<file path="src/rtl/cc_regaddr_sel.sv">
// Registered register-file address selector: each channel picks IR, MIR, sweep counter or hold.
// A small IDLE/SWEEP FSM walks the sweep counter from First to Last for block save/restore.
module cc_regaddr_sel #(
   parameter int unsigned DATAWIDTH_SCRATCHPAD_DIRECTION = 5,
   parameter int unsigned DATAWIDTH_MIR_DIRECTION        = 6,
   parameter int unsigned NUM_CHANNELS                   = 3
) (
   input  logic                                              CC_REGADDR_SEL_CLOCK_50,
   input  logic                                              CC_REGADDR_SEL_ResetInLow_In,
   input  logic [2*NUM_CHANNELS-1:0]                         CC_REGADDR_SEL_Select_InBus,
   input  logic [NUM_CHANNELS*DATAWIDTH_MIR_DIRECTION-1:0]   CC_REGADDR_SEL_MIRSelection_InBus,
   input  logic [NUM_CHANNELS*DATAWIDTH_SCRATCHPAD_DIRECTION-1:0]
                                                             CC_REGADDR_SEL_ScratchpadSelection_InBus,
   input  logic                                              CC_REGADDR_SEL_Load_In,
   input  logic                                              CC_REGADDR_SEL_SweepStart_In,
   input  logic [DATAWIDTH_MIR_DIRECTION-1:0]                CC_REGADDR_SEL_SweepFirst_InBus,
   input  logic [DATAWIDTH_MIR_DIRECTION-1:0]                CC_REGADDR_SEL_SweepLast_InBus,
   output logic [NUM_CHANNELS*DATAWIDTH_MIR_DIRECTION-1:0]   CC_REGADDR_SEL_data_OutBus,
   output logic                                              CC_REGADDR_SEL_SweepBusy_Out,
   output logic                                              CC_REGADDR_SEL_SweepDone_Out
);

   localparam int unsigned MW = DATAWIDTH_MIR_DIRECTION;
   localparam int unsigned SW = DATAWIDTH_SCRATCHPAD_DIRECTION;
   localparam int unsigned NC = NUM_CHANNELS;

   typedef enum logic [0:0] {StIdle, StSweep} state_e;

   state_e              state_q;
   logic [MW-1:0]       cnt_q;
   logic [MW-1:0]       last_q;
   logic                busy_q;
   logic                done_q;
   logic [NC*MW-1:0]    data_q;
   logic [NC*MW-1:0]    data_d;

   // Source 10 always sees the pre-edge counter, so a Start+Load edge captures the old value.
   always_comb begin
      data_d = data_q;
      if (CC_REGADDR_SEL_Load_In) begin
         for (int c = 0; c < int'(NC); c++) begin
            unique case (CC_REGADDR_SEL_Select_InBus[2*c +: 2])
               2'b00: data_d[c*MW +: MW] =
                         {{(MW-SW){1'b0}}, CC_REGADDR_SEL_ScratchpadSelection_InBus[c*SW +: SW]};
               2'b01: data_d[c*MW +: MW] = CC_REGADDR_SEL_MIRSelection_InBus[c*MW +: MW];
               2'b10: data_d[c*MW +: MW] = cnt_q;
               2'b11: data_d[c*MW +: MW] = data_q[c*MW +: MW];
            endcase
         end
      end
   end

   always_ff @(posedge CC_REGADDR_SEL_CLOCK_50 or negedge CC_REGADDR_SEL_ResetInLow_In) begin
      if (!CC_REGADDR_SEL_ResetInLow_In) begin
         data_q <= '0;
      end else begin
         data_q <= data_d;
      end
   end

   always_ff @(posedge CC_REGADDR_SEL_CLOCK_50 or negedge CC_REGADDR_SEL_ResetInLow_In) begin
      if (!CC_REGADDR_SEL_ResetInLow_In) begin
         state_q <= StIdle;
         cnt_q   <= '0;
         last_q  <= '0;
         busy_q  <= 1'b0;
         done_q  <= 1'b0;
      end else begin
         done_q <= 1'b0;
         case (state_q)
            StIdle: begin
               if (CC_REGADDR_SEL_SweepStart_In) begin
                  state_q <= StSweep;
                  cnt_q   <= CC_REGADDR_SEL_SweepFirst_InBus;
                  last_q  <= CC_REGADDR_SEL_SweepLast_InBus;
                  busy_q  <= 1'b1;
               end
            end
            StSweep: begin
               // Counter parks on Last when the sweep ends; wraps naturally otherwise.
               if (CC_REGADDR_SEL_Load_In) begin
                  if (cnt_q == last_q) begin
                     state_q <= StIdle;
                     busy_q  <= 1'b0;
                     done_q  <= 1'b1;
                  end else begin
                     cnt_q <= cnt_q + MW'(1);
                  end
               end
            end
            default: state_q <= StIdle;
         endcase
      end
   end

   assign CC_REGADDR_SEL_data_OutBus   = data_q;
   assign CC_REGADDR_SEL_SweepBusy_Out = busy_q;
   assign CC_REGADDR_SEL_SweepDone_Out = done_q;

endmodule

</file>
<file path="config.mk">
export PLATFORM = ihp-sg13g2
export DESIGN_NAME = cc_regaddr_sel
export DESIGN_NICKNAME = d
export VERILOG_FILES = /design/src/rtl/cc_regaddr_sel.sv
export SDC_FILE = /design/constraint.sdc
export NUM_CORES = 1
export LEC_CHECK = 0
export ABC_CLOCK_PERIOD_IN_PS = 1200
export BUFFER_PORTS_ARGS = -buffer_cell sg13g2_buf_2
export CAP_MARGIN = 0
export CORE_MARGIN = 20
export CORE_UTILIZATION = 51
export DETAILED_ROUTE_END_ITERATION = 6
export GPL_ROUTABILITY_DRIVEN = 0
export PLACE_DENSITY = 0.85
export SYNTH_ARGS = -nofsm -noshare
export SYNTH_HDL_FRONTEND = slang
export SYNTH_SLANG_ARGS = --single-unit
</file>
<file path="constraint.sdc">
create_clock -name CC_REGADDR_SEL_CLOCK_50 -period 1.2 [get_ports CC_REGADDR_SEL_CLOCK_50]
set_clock_uncertainty 0.1 [all_clocks]
set_input_delay 0.12 -clock CC_REGADDR_SEL_CLOCK_50 [delete_from_list [all_inputs] [get_ports CC_REGADDR_SEL_CLOCK_50]]
set_output_delay 0.12 -clock CC_REGADDR_SEL_CLOCK_50 [all_outputs]
set_load 0.005 [all_outputs]
</file>
<file path="ihp-sg13g2_excerpts/config.mk">
# From ihp-sg13g2/config.mk (excerpt)
# A value set with ?= is a default, which the design's own settings replace.
export DONT_USE_CELLS += \
sg13g2_lgcp_1 \
sg13g2_sighold \
sg13g2_slgcp_1 \
sg13g2_dfrbp_2
export CORE_MARGIN ?= 17.5
export PLACE_DENSITY ?= 0.65
export MIN_ROUTING_LAYER    ?= Metal2
export MAX_ROUTING_LAYER    ?= Metal5
</file>
<file path="ihp-sg13g2_excerpts/tech.lef">
# From ihp-sg13g2/lef/sg13g2_tech.lef (excerpt)
LAYER Metal1
  TYPE ROUTING ;
  DIRECTION HORIZONTAL ;
  PITCH 0.42 ;
  WIDTH 0.16 ;
END Metal1
LAYER Metal2
  TYPE ROUTING ;
  DIRECTION VERTICAL ;
  PITCH 0.48 ;
  WIDTH 0.20 ;
END Metal2
LAYER Metal3
  TYPE ROUTING ;
  DIRECTION HORIZONTAL ;
  PITCH 0.42 ;
  WIDTH 0.20 ;
END Metal3
LAYER Metal4
  TYPE ROUTING ;
  DIRECTION VERTICAL ;
  PITCH 0.48 ;
  WIDTH 0.20 ;
END Metal4
LAYER Metal5
  TYPE ROUTING ;
  DIRECTION HORIZONTAL ;
  PITCH 0.42 ;
  WIDTH 0.20 ;
END Metal5
# From ihp-sg13g2/lef/sg13g2_stdcell.lef (excerpt)
SITE CoreSite
  CLASS CORE ;
  SIZE 0.48 BY 3.78 ;
END CoreSite
</file>
<file path="ihp-sg13g2_excerpts/setRC.tcl">
# From ihp-sg13g2/setRC.tcl (excerpt)
# Resistance in kohm and capacitance in pF, per um of wire. Final timing uses extracted values instead.
set_layer_rc -layer Metal2 -resistance 2.53519E-03 -capacitance 1.69121E-04
set_layer_rc -layer Metal3 -resistance 1.54329E-03 -capacitance 1.82832E-04
set_layer_rc -layer Metal4 -resistance 6.31424E-04 -capacitance 1.66454E-04
set_layer_rc -layer Metal5 -resistance 6.84051E-04 -capacitance 8.57431E-05
set_wire_rc -signal -resistance 2.07259E-03 -capacitance 1.73072E-04
set_wire_rc -clock -resistance 2.48603E-03 -capacitance 1.44812E-04
</file>
<file path="ihp-sg13g2_excerpts/cells.lib">
/* An excerpt, not the whole library; the values are those that the flow read. It holds, for a
   selection of cell families, the type with the most total area after synthesis of the first run.
   Some cells of the worst setup path after layout of the first run are included. Delay tables are
   given for some arcs of that path, cut to the rows and columns near its slews and loads. Further
   tables are examples, with their first few index points only. Everything else is left out. */
/* ihp-sg13g2/lib/sg13g2_stdcell_typ_1p20V_25C.lib */
library (sg13g2_stdcell_typ_1p20V_25C) {
  delay_model : table_lookup;
  capacitive_load_unit (1,pf);
  leakage_power_unit : "1pW";
  time_unit : "1ns";
  voltage_unit : "1V";
  nom_temperature : 25;
  nom_voltage : 1.2;
  operating_conditions (sg13g2_stdcell_typ_1p20V_25C) {
    process : 1;
    temperature : 25;
    voltage : 1.2;
  }
  lu_table_template (TIMING_DELAY_7x7ds1) {
    variable_1 : input_net_transition;
    variable_2 : total_output_net_capacitance;
  }
  power_lut_template (passive_POWER_7x1ds1) {
    variable_1 : input_transition_time;
  }
  cell (sg13g2_a22oi_1) {
    area : 10.8486;
    cell_leakage_power : 138.865;
    pin (Y) {
      direction : "output";
      function : "!((A1*A2)+(B1*B2))";
    }
    pin (A1) {
      direction : "input";
      capacitance : 0.00310361;
    }
    pin (A2) {
      direction : "input";
      capacitance : 0.00309569;
    }
    pin (B1) {
      direction : "input";
      capacitance : 0.00303787;
    }
    pin (B2) {
      direction : "input";
      capacitance : 0.00301539;
    }
  }
  cell (sg13g2_and3_1) {
    area : 12.7008;
    pin (X) {
      direction : "output";
      function : "(A*B*C)";
      timing () {
        related_pin : "A";
        timing_sense : positive_unate;
        timing_type : combinational;
        cell_fall (TIMING_DELAY_7x7ds1) {
          index_1 ("0.0186, 0.0966, 0.174");
          index_2 ("0.001, 0.0234");
          values ( \
            "0.0603311, 0.11736", \
            "0.0950463, 0.153547", \
            "0.117302, 0.177467" \
          );
        }
      }
    }
    pin (A) {
      direction : "input";
      capacitance : 0.00253572;
    }
    pin (B) {
      direction : "input";
      capacitance : 0.00251441;
    }
    pin (C) {
      direction : "input";
      capacitance : 0.00252248;
    }
  }
  cell (sg13g2_dfrbpq_1) {
    area : 48.9888;
    cell_leakage_power : 510.516;
    pin (Q) {
      direction : "output";
      function : "IQ";
      timing () {
        related_pin : "CLK";
        timing_sense : non_unate;
        timing_type : rising_edge;
        cell_rise (TIMING_DELAY_7x7ds1) {
          index_1 ("0.0186, 0.0966");
          index_2 ("0.001, 0.0234, 0.039");
          values ( \
            "0.156312, 0.221556, 0.264872", \
            "0.193883, 0.259702, 0.303134" \
          );
        }
      }
    }
    pin (CLK) {
      direction : "input";
      capacitance : 0.00276968;
      internal_power () {
        rise_power (passive_POWER_7x1ds1) {
          index_1 ("0.0186, 0.0966");
          values ( \
            "0.0110468, 0.0106605" \
          );
        }
      }
    }
    pin (D) {
      direction : "input";
      capacitance : 0.00141962;
    }
    pin (RESET_B) {
      direction : "input";
      capacitance : 0.00508666;
    }
    ff (IQ,IQN) {
      clear : "RESET_B'";
      clocked_on : "CLK";
      next_state : "D";
    }
  }
  cell (sg13g2_nand4_1) {
    area : 10.8864;
    pin (Y) {
      direction : "output";
      function : "!(A*B*C*D)";
      timing () {
        related_pin : "C";
        timing_sense : negative_unate;
        timing_type : combinational;
        cell_fall (TIMING_DELAY_7x7ds1) {
          index_1 ("0.0186, 0.0966, 0.174, 0.3294");
          index_2 ("0.001, 0.0234, 0.039");
          values ( \
            "0.0791897, 0.257114, 0.379621", \
            "0.10484, 0.287102, 0.410026", \
            "0.122763, 0.31317, 0.436788", \
            "0.149237, 0.359991, 0.487556" \
          );
        }
      }
      timing () {
        related_pin : "D";
        timing_sense : negative_unate;
        timing_type : combinational;
        cell_fall (TIMING_DELAY_7x7ds1) {
          index_1 ("0.0966, 0.174");
          index_2 ("0.001, 0.0234, 0.039");
          values ( \
            "0.108794, 0.289985, 0.412895", \
            "0.1265, 0.313436, 0.436884" \
          );
        }
      }
    }
    pin (A) {
      direction : "input";
      capacitance : 0.00287103;
    }
    pin (B) {
      direction : "input";
      capacitance : 0.00301034;
    }
    pin (C) {
      direction : "input";
      capacitance : 0.00302907;
    }
    pin (D) {
      direction : "input";
      capacitance : 0.00299934;
    }
  }
  cell (sg13g2_nor3_2) {
    area : 16.3296;
    pin (Y) {
      direction : "output";
      function : "!(A+B+C)";
      timing () {
        related_pin : "C";
        timing_sense : negative_unate;
        timing_type : combinational;
        cell_rise (TIMING_DELAY_7x7ds1) {
          index_1 ("0.174, 0.3294, 0.6408");
          index_2 ("0.001, 0.0468");
          values ( \
            "0.0837911, 0.313448", \
            "0.103388, 0.372808", \
            "0.131708, 0.469908" \
          );
        }
      }
    }
    pin (A) {
      direction : "input";
      capacitance : 0.00575969;
    }
    pin (B) {
      direction : "input";
      capacitance : 0.0057518;
    }
    pin (C) {
      direction : "input";
      capacitance : 0.00557185;
    }
  }
  cell (sg13g2_o21ai_1) {
    area : 9.072;
    cell_leakage_power : 126.64;
    pin (Y) {
      direction : "output";
      function : "!((A1+A2)*B1)";
    }
    pin (A1) {
      direction : "input";
      capacitance : 0.00337155;
    }
    pin (A2) {
      direction : "input";
      capacitance : 0.0033406;
    }
    pin (B1) {
      direction : "input";
      capacitance : 0.00320963;
    }
  }
}
</file>
; ---- Yosys cells after proc, flatten, opt, wreduce, memory -nomap -nowiden
; Index checks and enable logic that the tools add are counted.
; W data, S select, Z words.
[totals]
word_cells = 54
reg_bits = 33
in_bits = 55
[op_classes]
n_addsub = 1
n_bitwise = 4
muxes = 18
eq_ne = 14
reduce_logical = 9
[op_table]
columns = cell, count
row1 = $pmux W6 S3, 3
row2 = $mux W6, 3
row3 = $eq A2 B2 Y1 const B, 6
row4 = $pmux W6 S2, 1
row5 = $mux W1, 9
row6 = $reduce_and A2 Y1, 4
row7 = $add A6 B1 Y6 const B, 1
row8 = $eq A2 B1 Y1 const B, 3
row9 = $eq A6 B6 Y1, 1
row10 = $logic_not A2 Y1, 3
row11 = $ne A2 B2 Y1 const B, 3
row12 = $reduce_and A3 Y1, 2
row13 = $not A1 Y1, 4
row14 = $pmux W1 S2, 2
row15 = $ne A2 B1 Y1 const B, 1

; ---- Logic depth before layout (Yosys ltp)
; Gate-level depths: netlist of the first run.
[logic_depth]
ltp_word = 4
mapped_depth = 6
ltp_nobuf = 4

; ---- Least setup slack after synthesis of the first run
; No wires, ideal clock.
[synth_path]
path_kind = register to register
start = register cnt_q[5]
end = register cnt_q[1]
path_stages_with_launch = 5
setup_slack_ns = 0.105
t_arrival_ns = 0.863
period_less_slack_ns = 1.095
setup_ns = 0.132
cell_sequence = dfrbpq_1 xnor2_1 nand4_1 o21ai_1 nand4_1
[synth_via]
elab_chain_cells = 3
[synth_lines]
columns = item, line
row1 = "start, declared", 30  ; logic [MW-1:0] cnt_q;
row2 = "start signal, assigned", 74  ; cnt_q <= CC_REGADDR_SEL_SweepFirst_InBus;
row3 = "start signal, assigned", 87  ; cnt_q <= cnt_q + MW'(1);
row4 = $eq A6 B6 Y1, 82  ; if (cnt_q == last_q) begin
row5 = $ne A2 B2 Y1 (no source line), n/a
row6 = $reduce_and A3 Y1 (no source line), n/a
; No other way between the ends.
; A chain may end at the register's enable or synchronous reset.

; ---- Final worst setup path of the first run
[layout_path]
start = register cnt_q[2]
end = register cnt_q[5]
[layout_via]
elab_chain_cells = 4
[layout_lines]
columns = item, line
row1 = $add A6 B1 Y6, 87
row2 = $mux W6, 82
row3 = $mux W6, 81  ; if (CC_REGADDR_SEL_Load_In) begin
row4 = $pmux W6 S2, 70  ; case (state_q)
; Parallel ways exist; a longest one is shown, timed or not. The select of a mux whose other input is x is not followed.

; ---- The excerpt's cells in the synthesized netlist of the first run
[synth_cell_usage]
columns = cell_type, count, total_area_um2
row1 = dfrbpq_1, 33, 1616.6
row2 = a22oi_1, 43, 466.5
row3 = o21ai_1, 26, 235.9
row4 = nand4_1, 6, 65.3
row5 = nor3_2, 1, 16.3
row6 = and3_1, 1, 12.7
row7 = other types (21), 119, 1135.8
row8 = all cells, 229, 3549.2

; ---- Slew, load and delay along the final worst setup path of the first run
; With extracted wires. A load is pins plus wire; the timer also models wire resistance, so a delay can differ from the table's value at that load.
[layout_launch]
path_kind = register to register
launch_clock_arrival_ns = 0.2171
[layout_arcs]
columns = cell_type, arc, edge_in_out, wire_delay_in_ns, in_slew_ns, fanout, output_load_pF, cell_delay_ns, out_arrival_ns
row1 = dfrbpq_1, CLK->Q, rise->rise, 0.0000, 0.0388, 5, 0.0284, 0.2451, 0.4622
row2 = nand4_1, C->Y, rise->fall, 0.0004, 0.1208, 2, 0.0182, 0.2517, 0.7143
row3 = nor3_2, C->Y, fall->rise, 0.0005, 0.2291, 2, 0.0176, 0.1790, 0.8938
row4 = nand4_1, D->Y, rise->fall, 0.0004, 0.1649, 1, 0.0057, 0.1633, 1.0574
row5 = and3_1, A->X, fall->fall, 0.0001, 0.1062, 1, 0.0016, 0.0995, 1.1570
[layout_capture]
t_arrival_ns = 1.1570
required_ns = 1.2091
setup_slack_ns = 0.0521

==> results of run 1 <==
-- synthesized netlist by cell type (2+ instances only) --
master,count,share of area
nor2b_1,18,0.046
xnor2_1,4,0.016
nand2_1,4,0.0082
and4_1,2,0.0082
a221oi_1,2,0.0082
a22oi_1,43,0.13
xor2_1,2,0.0082
a21oi_1,14,0.036
nor3_1,2,0.0051
buf_2,2,0.0051
buf_1,11,0.022
or2_1,2,0.0051
nand4_1,6,0.018
nor2_1,23,0.047
nand3_1,5,0.013
o21ai_1,26,0.066
dfrbpq_1,33,0.46
mux2_1,10,0.051
inv_1,12,0.018
-- per-layer routing --
layer | routed length [um] | up-vias
Metal5 | 27 | -
Metal1 | - | 1088
Metal4 | 504 | 4
Metal3 | 3760 | 104
Metal2 | 4920 | 944
-- worst register-to-register path: stages, from the launching register on --
cell      delay [ns]
dfrbpq_1        0.25
nand4_1         0.25
nor3_2          0.18
nand4_1         0.16
and3_1          0.10
-- cell type report --
cell class / count / area [sq um]
Clock buffer: 9 / 131
Timing Repair Buffer: 111 / 1050
Clock inverter: 7 / 38.1
Inverter: 12 / 65.3
Multi-Input combinational cell: 170 / 1760
Sequential cell: 33 / 1620
Fill cell: 328 / 1930
-- power by group through the flow --
stage / clock network, mW / logic, mW / registers (mW)
2_1_floorplan: 0 / 0.766 / 2.09
3_3_place_gp: 0 / 1.08 / 2.15
3_5_place_dp: 0 / 1.12 / 2.17
4_1_cts: 0.572 / 1.14 / 2.15
5_1_grt: 0.614 / 1.29 / 2.18
6_report: 0.560 / 1.18 / 2.16
-- flip-flops by register name, indices dropped and copies added, names as in the netlist --
register,flops
CC_REGADDR_SEL_data_OutBus,18
cnt_q,6
last_q,6
CC_REGADDR_SEL_SweepBusy_Out,1
CC_REGADDR_SEL_SweepDone_Out,1
state_q,1
-- final timing paths --
path | start | end | slack, ns | cells past startpoint
max | cnt_q[2] | cnt_q[5] | 0.05 | 4
min in group asynchronous | CC_REGADDR_SEL_ResetInLow_In | CC_REGADDR_SEL_data_OutBus[17] | 0.37 | 2
max in group asynchronous | CC_REGADDR_SEL_ResetInLow_In | last_q[0] | 0.32 | 3
min reg2reg | CC_REGADDR_SEL_SweepBusy_Out | CC_REGADDR_SEL_SweepBusy_Out | 0.20 | 2
min | CC_REGADDR_SEL_SweepStart_In | state_q | 0.01 | 3
max reg2reg | cnt_q[2] | cnt_q[5] | 0.05 | 4
-- kinds of logic after synthesis --
family                    count (synthesis)  share of synthesized area
AOI/OAI and AO/OA                        86                      0.245
and+or+nand+nor                          68                      0.171
muxes                                    10                     0.0511
xor gates and xnor gates                  6                     0.0245
DFF                                      33                      0.455
buffers and inverters                    26                     0.0527
-- metrics by stage --
step | hold slack [ns] | utilization
after floorplan | 0.117 | -
after global placement | 0.190 | 0.654
after detailed placement | 0.194 | 0.654
after CTS | 0.000703 | 0.706
after global routing | 0.00561 | 0.707
final | 0.00989 | 0.707
-- timing repair --
item / 4_1_cts / 5_1_grt
setup endpoints to repair: 1 / 10
resized for setup: 1 / 3
hold buffers: 10 / 0
pin swaps: 0 / 3
hold endpoints to repair: 10 / 0
==> flow_metrics.env, run 1 <==
export IMPL_pwr_share_clk=0.144
export IMPL_clk_latency_ns=0.22
export IMPL_via_per_inst=6.26
export IMPL_p_leak_nw=150
export IMPL_synth_warnings=1
export IMPL_ios=75
export IMPL_ys_seq_area_frac=0.455
export IMPL_combPwrFrac=0.303
export IMPL_syn_avg_cell_area_sq_um=15.5
export IMPL_peakVddDrop_mv=13.0
export IMPL_totalWireLength_um=9210
export IMPL_cts_setup_buffers=0
export IMPL_syn_inst=229
export IMPL_grtUsagemetal4=0.000308
export IMPL_syn_to_final_growth_pct=31.2
export IMPL_coreArea_sq_um=6590
export IMPL_cpMaxStageDelayCell="dfrbpq_1"
export IMPL_hold_path_class="input pin to flop"
export IMPL_die_area_sq_um=15200
export IMPL_p_sw_mw=1.11
export IMPL_dp_slack_ns=0.0105
export IMPL_final_common_cell="buf_2"
export IMPL_critPathKind="flop to flop"
export IMPL_grt_pass1_vias=2165
export IMPL_die_w_um=123
export IMPL_hold_viol_final=0
export IMPL_clock_sinks=33
export IMPL_finalSetupTns_ns=0
export IMPL_final_cells=342
export IMPL_syn_area_sq_um=3550
export IMPL_overflow=0
export IMPL_status="finished, final reports clean"
export IMPL_max_stage_delay_ns=0.25
export IMPL_grt_pass1_wl_um=14200
export IMPL_swShare=0.285
export IMPL_cp_end_kind="flop"
export IMPL_taps=0
export IMPL_cts_buffers=9
export IMPL_cp_required_ns=1.21
export IMPL_crit_buf_inv=0
export IMPL_start_util=0.539
export IMPL_critical_path_most_common_cell="nand4_1"
export IMPL_drc=0
export IMPL_dp_final_hpwl_um=7070
export IMPL_crit_chain="nand4_1 -> nor3_2 -> nand4_1 -> and3_1"
export IMPL_antenna_found_initial=0
export IMPL_dr_pass1_iters=5
export IMPL_ant_nets=0
export IMPL_gr_max_usage_layer="Metal2"
export IMPL_slew_viol_final=0
export IMPL_finalInstanceArea_sq_um=4660
export IMPL_dpl_cell_area_sq_um=4310
export IMPL_timing_final_ws_setup_ns=0.0521
export IMPL_setup_viol=0
export IMPL_rows=21
export IMPL_ys_flop_type="dfrbpq_1"
export IMPL_grt_usage=0.0838
export IMPL_numPortBuffers=74
export IMPL_tightestPinTransition_ns=0.246
export IMPL_use_metal2=0.229
export IMPL_final_nets=392
export IMPL_die_y_um=123
export IMPL_rsz0062_at_grt="no"
export IMPL_grt_max_degree=9
export IMPL_dp_cells=316
export IMPL_ys_seq_elements=33
export IMPL_p_per_area_nw_per_um2=837
export IMPL_maxCapViolations=0
export IMPL_crit_fanout=5
export IMPL_antenna_cells=0
export IMPL_cts_path_max_buffers=2
export IMPL_vias=2140
export IMPL_cts_tree="done"
export IMPL_fmax_mhz=871
export IMPL_clk_pin_slew_ns=0.04
export IMPL_routedWlPerCell_um=26.9
export IMPL_final_cell_mix="buf_2, a22oi_1, dfrbpq_1, o21ai_1, buf_1"
export IMPL_ys_types=27
export IMPL_first_iter_violations=116
export IMPL_cp_arrival_ns=1.16
export IMPL_root_buffer="buf_4"
export IMPL_max_slew_margin=0.902
export IMPL_critPathLaunchType="flop"
export IMPL_period_needed_ns=1.15
export IMPL_seqPwrFrac=0.553
export IMPL_power_internal_mw=2.79
export IMPL_drive_above_1_share=0.260
export IMPL_grtUsagemetal3=0.120
export IMPL_syn_nets=284
export IMPL_period_share=0.957
export IMPL_htreeDepth=3
export IMPL_total_power_mw=3.90
export IMPL_drv_fanout=0
export IMPL_crit_family="simple AND/OR/NAND/NOR gates"
(Power assumes the default switching activity.)
==> run 2, diff against run 1 <==
- RECOVER_POWER: unset -> 50
==> run 2 against run 1 <==
Compared with the run above: power shrank 0.67%; register-to-register slack improved by 0.02 ns; global-route usage unchanged; non-clock buffer count unchanged; routed wire length about the same; via count up 0.61%; sequential power about the same; highest routed layer unchanged; hold slack worse by 0.0050 ns; largest cell class unchanged.
==> flow_metrics.env, run 2 (same netlist as run 1, synthesis figures left out) <==
export IMPL_dr_pass1_iters=4
export IMPL_setup_viol=0
export IMPL_cts_tree="done"
export IMPL_largest_reg_flops=18
export IMPL_period_share=0.943
export IMPL_cp_arrival_ns=1.14
export IMPL_multi_input_area_sq_um=1750
export IMPL_p_leak_nw=149
export IMPL_drc=0
export IMPL_clock_sinks=33
export IMPL_hold_viol_final=0
export IMPL_seqCellArea_sq_um=1620
export IMPL_maxCapViolations=0
export IMPL_final_cell_mix="buf_2, buf_1, a22oi_1, dfrbpq_1, o21ai_1"
export IMPL_final_cells=342
export IMPL_tightestPinTransition_ns=0.267
export IMPL_reg2regPathDepth=4
export IMPL_finalSetupTns_ns=0
export IMPL_rows=21
export IMPL_overflow=0
export IMPL_ant_nets=0
export IMPL_cts_setup_buffers=0
export IMPL_period_needed_ns=1.13
export IMPL_reg2reg_from="cnt_q[2]"
export IMPL_antenna_cells=0
export IMPL_dp_final_hpwl_um=7070
export IMPL_grt_usage=0.0838
export IMPL_fillers=341
export IMPL_numPortBuffers=74
export IMPL_slew_viol_final=0
export IMPL_grt_pass1_wl_um=14200
export IMPL_die_w_um=123
export IMPL_dr_wl_metal3_um=3770
export IMPL_cts_path_max_buffers=2
export IMPL_crit_fanout=5
export IMPL_drv_fanout=0
export IMPL_die_area_sq_um=15200
export IMPL_syn_to_final_growth_pct=30.0
export IMPL_drive_above_1_share=0.193
export IMPL_die_y_um=123
export IMPL_totalWireLength_um=9210
export IMPL_via_per_inst=6.30
export IMPL_first_iter_violations=124
export IMPL_coreArea_sq_um=6590
export IMPL_rr_endpoint="cnt_q[5]"
export IMPL_critPathLaunchType="flop"
export IMPL_r2r_setup_slack_ns=0.07
export IMPL_startpoint="cnt_q[2]"
export IMPL_clk_pin_slew_ns=0.04
export IMPL_ios=75
export IMPL_root_buffer="buf_4"
export IMPL_cp_required_ns=1.21
export IMPL_final_nets=392
export IMPL_grt_max_degree=9
export IMPL_critPathKind="flop to flop"
export IMPL_p_per_area_nw_per_um2=839
export IMPL_peakVddDrop_mv=13.1
export IMPL_start_util=0.539
export IMPL_routedWlPerCell_um=26.9
export IMPL_cp_end_kind="flop"
export IMPL_taps=0
export IMPL_dpl_cell_area_sq_um=4310
export IMPL_metal2Wirelength_um=5010
export IMPL_fmax_mhz=884
export IMPL_crit_end="cnt_q[5]"
export IMPL_cts_buffers=9
export IMPL_hold_path_class="input pin to flop"
export IMPL_finalInstanceArea_sq_um=4620
export IMPL_clk_latency_ns=0.22
export IMPL_max_slew_margin=0.894
export IMPL_status="finished, final reports clean"
export IMPL_antenna_found_initial=0
export IMPL_dp_cells=316
export IMPL_htreeDepth=3
export IMPL_final_common_cell="buf_2"
export IMPL_vias=2153
export IMPL_grt_pass1_vias=2165
export IMPL_wl_metal4_um=401
export IMPL_rsz0062_at_grt="no"
-- run 2: worst min path at each step --
stage	start	end	slack (ns)	cells after the start
finish	CC_REGADDR_SEL_SweepStart_In	state_q	0.005	3
floorplan	CC_REGADDR_SEL_ResetInLow_In	CC_REGADDR_SEL_SweepBusy_Out	0.12	0
CTS	CC_REGADDR_SEL_SweepStart_In	state_q	0.0007	3
global placement	CC_REGADDR_SEL_SweepBusy_Out	CC_REGADDR_SEL_SweepBusy_Out	0.19	2
global route	CC_REGADDR_SEL_SweepStart_In	state_q	0.005	3
detailed placement	CC_REGADDR_SEL_SweepBusy_Out	CC_REGADDR_SEL_SweepBusy_Out	0.19	2
-- run 2: layout make-up --
type | count | area share
Sequential cell | 33 | 0.351
Timing Repair Buffer | 111 | 0.218
Clock buffer | 9 | 0.0283
Multi-Input combinational cell | 170 | 0.380
Inverter | 12 | 0.0142
Clock inverter | 7 | 0.00825
-- run 2: repair_timing --
item	CTS	global route
setup endpoints to repair	1	10
gates resized for setup	1	3
hold buffers	10	0
hold endpoints to repair	10	0
pin swaps	0	3
-- run 2: per-stage QoR --
| stage | hold WS [ns] | setup slack [ns] | total power, mW | utilization |
|---|---|---|---|---|
| after global routing | 0.00518 | 0.0119 | 4.05 | 0.700 |
| after detailed placement | 0.194 | 0.0105 | 3.28 | 0.654 |
| after global placement | 0.190 | 0.127 | 3.23 | 0.654 |
| after CTS | 0.000703 | 0.0641 | 3.86 | 0.706 |
| final | 0.00493 | 0.0689 | 3.87 | 0.700 |
| after floorplan | 0.117 | 0.105 | 2.85 | - |
-- run 2: power by group --
part | internal, mW | switching (mW)
sequential | 1.94 | 0.212
clock | 0.292 | 0.268
combinational | 0.520 | 0.636
-- run 2: critical path: stages, from the launching register on --
cell and delay [ns]:
dfrbpq_1 0.24, nand4_1 0.24, nor3_2 0.17, nand4_1 0.17
and3_1 0.10
-- run 2: metal layers --
| metal | GRT usage | vias to the layer above | part of all wire |
|---|---|---|---|
| Metal4 | 0.000308 | 6 | 0.044 |
| Metal1 | - | 1088 | - |
| Metal3 | 0.120 | 108 | 0.41 |
| Metal2 | 0.229 | 951 | 0.54 |
| Metal5 | 0 | - | 0.0037 |
==> run 3, diff against run 2 <==
- ABC_AREA: unset -> 1
- ABC_CLOCK_PERIOD_IN_PS: 1200 -> 1300
- BUFFER_PORTS_ARGS: -buffer_cell sg13g2_buf_2 -> -buffer_cell sg13g2_buf_1
- CORE_UTILIZATION: 51 -> 50
- clock period: 1.2 -> 1.3 ns (I/O delays scaled with it)
==> run 3 against run 2 <==
Compared with the run above: sequential power fell by 11%; routed wire length fell by 17%; cell count fell by 8.8%; critical endpoint unchanged; largest cell class is now flip-flops and latches.
==> flow_metrics.env, run 3 <==
export IMPL_dp_final_hpwl_um=6150
export IMPL_min_from="CC_REGADDR_SEL_SweepLast_InBus[4]"
export IMPL_ys_seq_area_frac=0.505
export IMPL_hold_viol_final=0
export IMPL_hold_path_endpoint="last_q[4]"
export IMPL_final_cell_mix="buf_1, inv_1, dfrbpq_1, a22oi_1, nand2_1"
export IMPL_drc=0
export IMPL_antenna_found_initial=0
export IMPL_rsz0062_at_grt="no"
export IMPL_drive_above_1_share=0.0545
export IMPL_grt_usage=0.0762
export IMPL_cts_path_max_buffers=2
export IMPL_tightestPinTransition_ns=0.243
export IMPL_final_common_cell="buf_1"
export IMPL_critPathKind="flop to flop"
export IMPL_dp_cells=288
export IMPL_status="finished, final reports clean"
export IMPL_slew_viol_final=0
export IMPL_dr_pass1_iters=4
export IMPL_yosysTopAreaCellShare=0.505
export IMPL_cp_end_kind="flop"
export IMPL_metal2Wirelength_um=3760
export IMPL_die_y_um=120
export IMPL_syn_avg_cell_area_sq_um=15.9
export IMPL_p_per_area_nw_per_um2=818
export IMPL_antenna_cells=0
export IMPL_grt_pass1_wl_um=11600
export IMPL_cts_tree="done"
export IMPL_cts_setup_buffers=0
export IMPL_rows=20
export IMPL_via_per_inst=5.48
export IMPL_postCtsHoldBufs=6
export IMPL_yosysTopAreaCell="dfrbpq_1"
export IMPL_final_nets=362
export IMPL_period_share=0.895
export IMPL_fin_hold_ws_ns=0.0138
export IMPL_largest_reg_flops=18
export IMPL_ctsResizeCount=0
export IMPL_htreeDepth=3
export IMPL_cp_arrival_ns=1.17
export IMPL_maxCapViolations=0
export IMPL_numPortBuffers=74
export IMPL_period_needed_ns=1.16
export IMPL_peakVddDrop_mv=7.89
export IMPL_dr_wl_metal3_um=3470
export IMPL_rr_endpoint="cnt_q[5]"
export IMPL_crit_fanout=7
export IMPL_hold_path_class="input pin to flop"
export IMPL_routedWlPerCell_um=24.5
export IMPL_fmax_mhz=860
export IMPL_synthTopCellsByArea="dfrbpq_1, a22oi_1, a21oi_1, nand2_1, inv_1"
export IMPL_reg2reg_from="cnt_q[0]"
export IMPL_dpl_cell_area_sq_um=3760
export IMPL_totalWireLength_um=7650
export IMPL_max_slew_margin=0.903
export IMPL_p_leak_nw=143
export IMPL_clk_latency_ns=0.22
export IMPL_syn_to_final_growth_pct=26.7
export IMPL_reg2regPathDepth=8
export IMPL_grt_pass1_vias=1733
export IMPL_die_area_sq_um=14400
export IMPL_vias=1710
export IMPL_wl_metal4_um=404
export IMPL_setup_viol=0
export IMPL_ios=75
export IMPL_syn_inst=201
export IMPL_synth_commonest_cells="a22oi_1, dfrbpq_1, inv_1, nand2_1, a21oi_1"
export IMPL_final_cells=312
export IMPL_clock_sinks=33
export IMPL_taps=0
export IMPL_ys_flop_type="dfrbpq_1"
export IMPL_cts_buffers=9
export IMPL_finalInstanceArea_sq_um=4060
export IMPL_coreArea_sq_um=6020
export IMPL_syn_area_sq_um=3200
export IMPL_fillers=313
export IMPL_r2r_setup_slack_ns=0.14
export IMPL_clk_pin_slew_ns=0.04
export IMPL_start_util=0.532
export IMPL_grt_max_degree=9
export IMPL_ys_types=23
export IMPL_cp_required_ns=1.30
export IMPL_drv_fanout=0
export IMPL_worstHoldPathCells=2
export IMPL_ant_nets=0
export IMPL_first_iter_violations=78
export IMPL_synth_warnings=1
export IMPL_die_w_um=120
export IMPL_ys_seq_elements=33
export IMPL_finalSetupTns_ns=0
export IMPL_critPathLaunchType="flop"
export IMPL_overflow=0
export IMPL_syn_nets=256
export IMPL_root_buffer="buf_4"
run 3: area by class of cell:
class                           instances  area (sq um)  share of cell area
Sequential cell                        33          1620               0.398
Timing Repair Buffer                  103           820               0.202
Clock inverter                          7          38.1             0.00939
Inverter                               30           167              0.0411
Clock buffer                            9           131              0.0322
Multi-Input combinational cell        130          1290               0.317
run 3: how the worst max path moves through the flow:
stage / start / endpoint / slack, ns / depth (start not counted)
floorplan: cnt_q[0] / cnt_q[4] / 0.31 / 9
global placement: cnt_q[3] / cnt_q[5] / 0.22 / 8
finish: cnt_q[0] / cnt_q[5] / 0.14 / 8
CTS: cnt_q[3] / cnt_q[2] / 0.13 / 8
detailed placement: cnt_q[3] / cnt_q[5] / 0.15 / 8
global route: cnt_q[3] / cnt_q[5] / 0.007 / 8
run 3: routing by layer:
metal   track usage  vias to the layer above  part of all wire
Metal1            -                      940                 -
Metal2        0.196                      714              0.49
Metal3        0.118                       54              0.45
Metal4      0.00134                        2             0.053
Metal5            0                        -            0.0024
run 3: power by group:
part           total, mW  switching (mW)  internal, mW
clock network      0.515           0.245         0.269
registers           1.92           0.153          1.77
logic              0.881           0.481         0.399
run 3: logic make-up (layout without fill, tap and decap cells):
family | after synthesis | in the layout | share of synthesized area
simple gates | 56 | 56 | 0.144
xor+xnor | 6 | 6 | 0.0272
buf+inv | 38 | 149 | 0.0940
mux | 6 | 6 | 0.0340
compound gates | 62 | 62 | 0.196
flops | 33 | 33 | 0.505
run 3: worst max-delay path, stage by stage, from the launching register on:
cell,delay (ns)
dfrbpq_1,0.28
xnor2_1,0.14
nand2_1,0.09
nor2_2,0.08
nand2_2,0.06
nand2_2,0.07
nand2_2,0.11
nand2_1,0.08
nand2_1,0.05
run 3: metrics by stage:
step | util | worst slack [ns] | power (mW)
after floorplan | - | 0.306 | 2.58
after global placement | 0.624 | 0.225 | 2.77
after detailed placement | 0.624 | 0.149 | 2.80
after CTS | 0.668 | 0.133 | 3.34
after global routing | 0.674 | 0.00742 | 3.53
final | 0.674 | 0.137 | 3.32
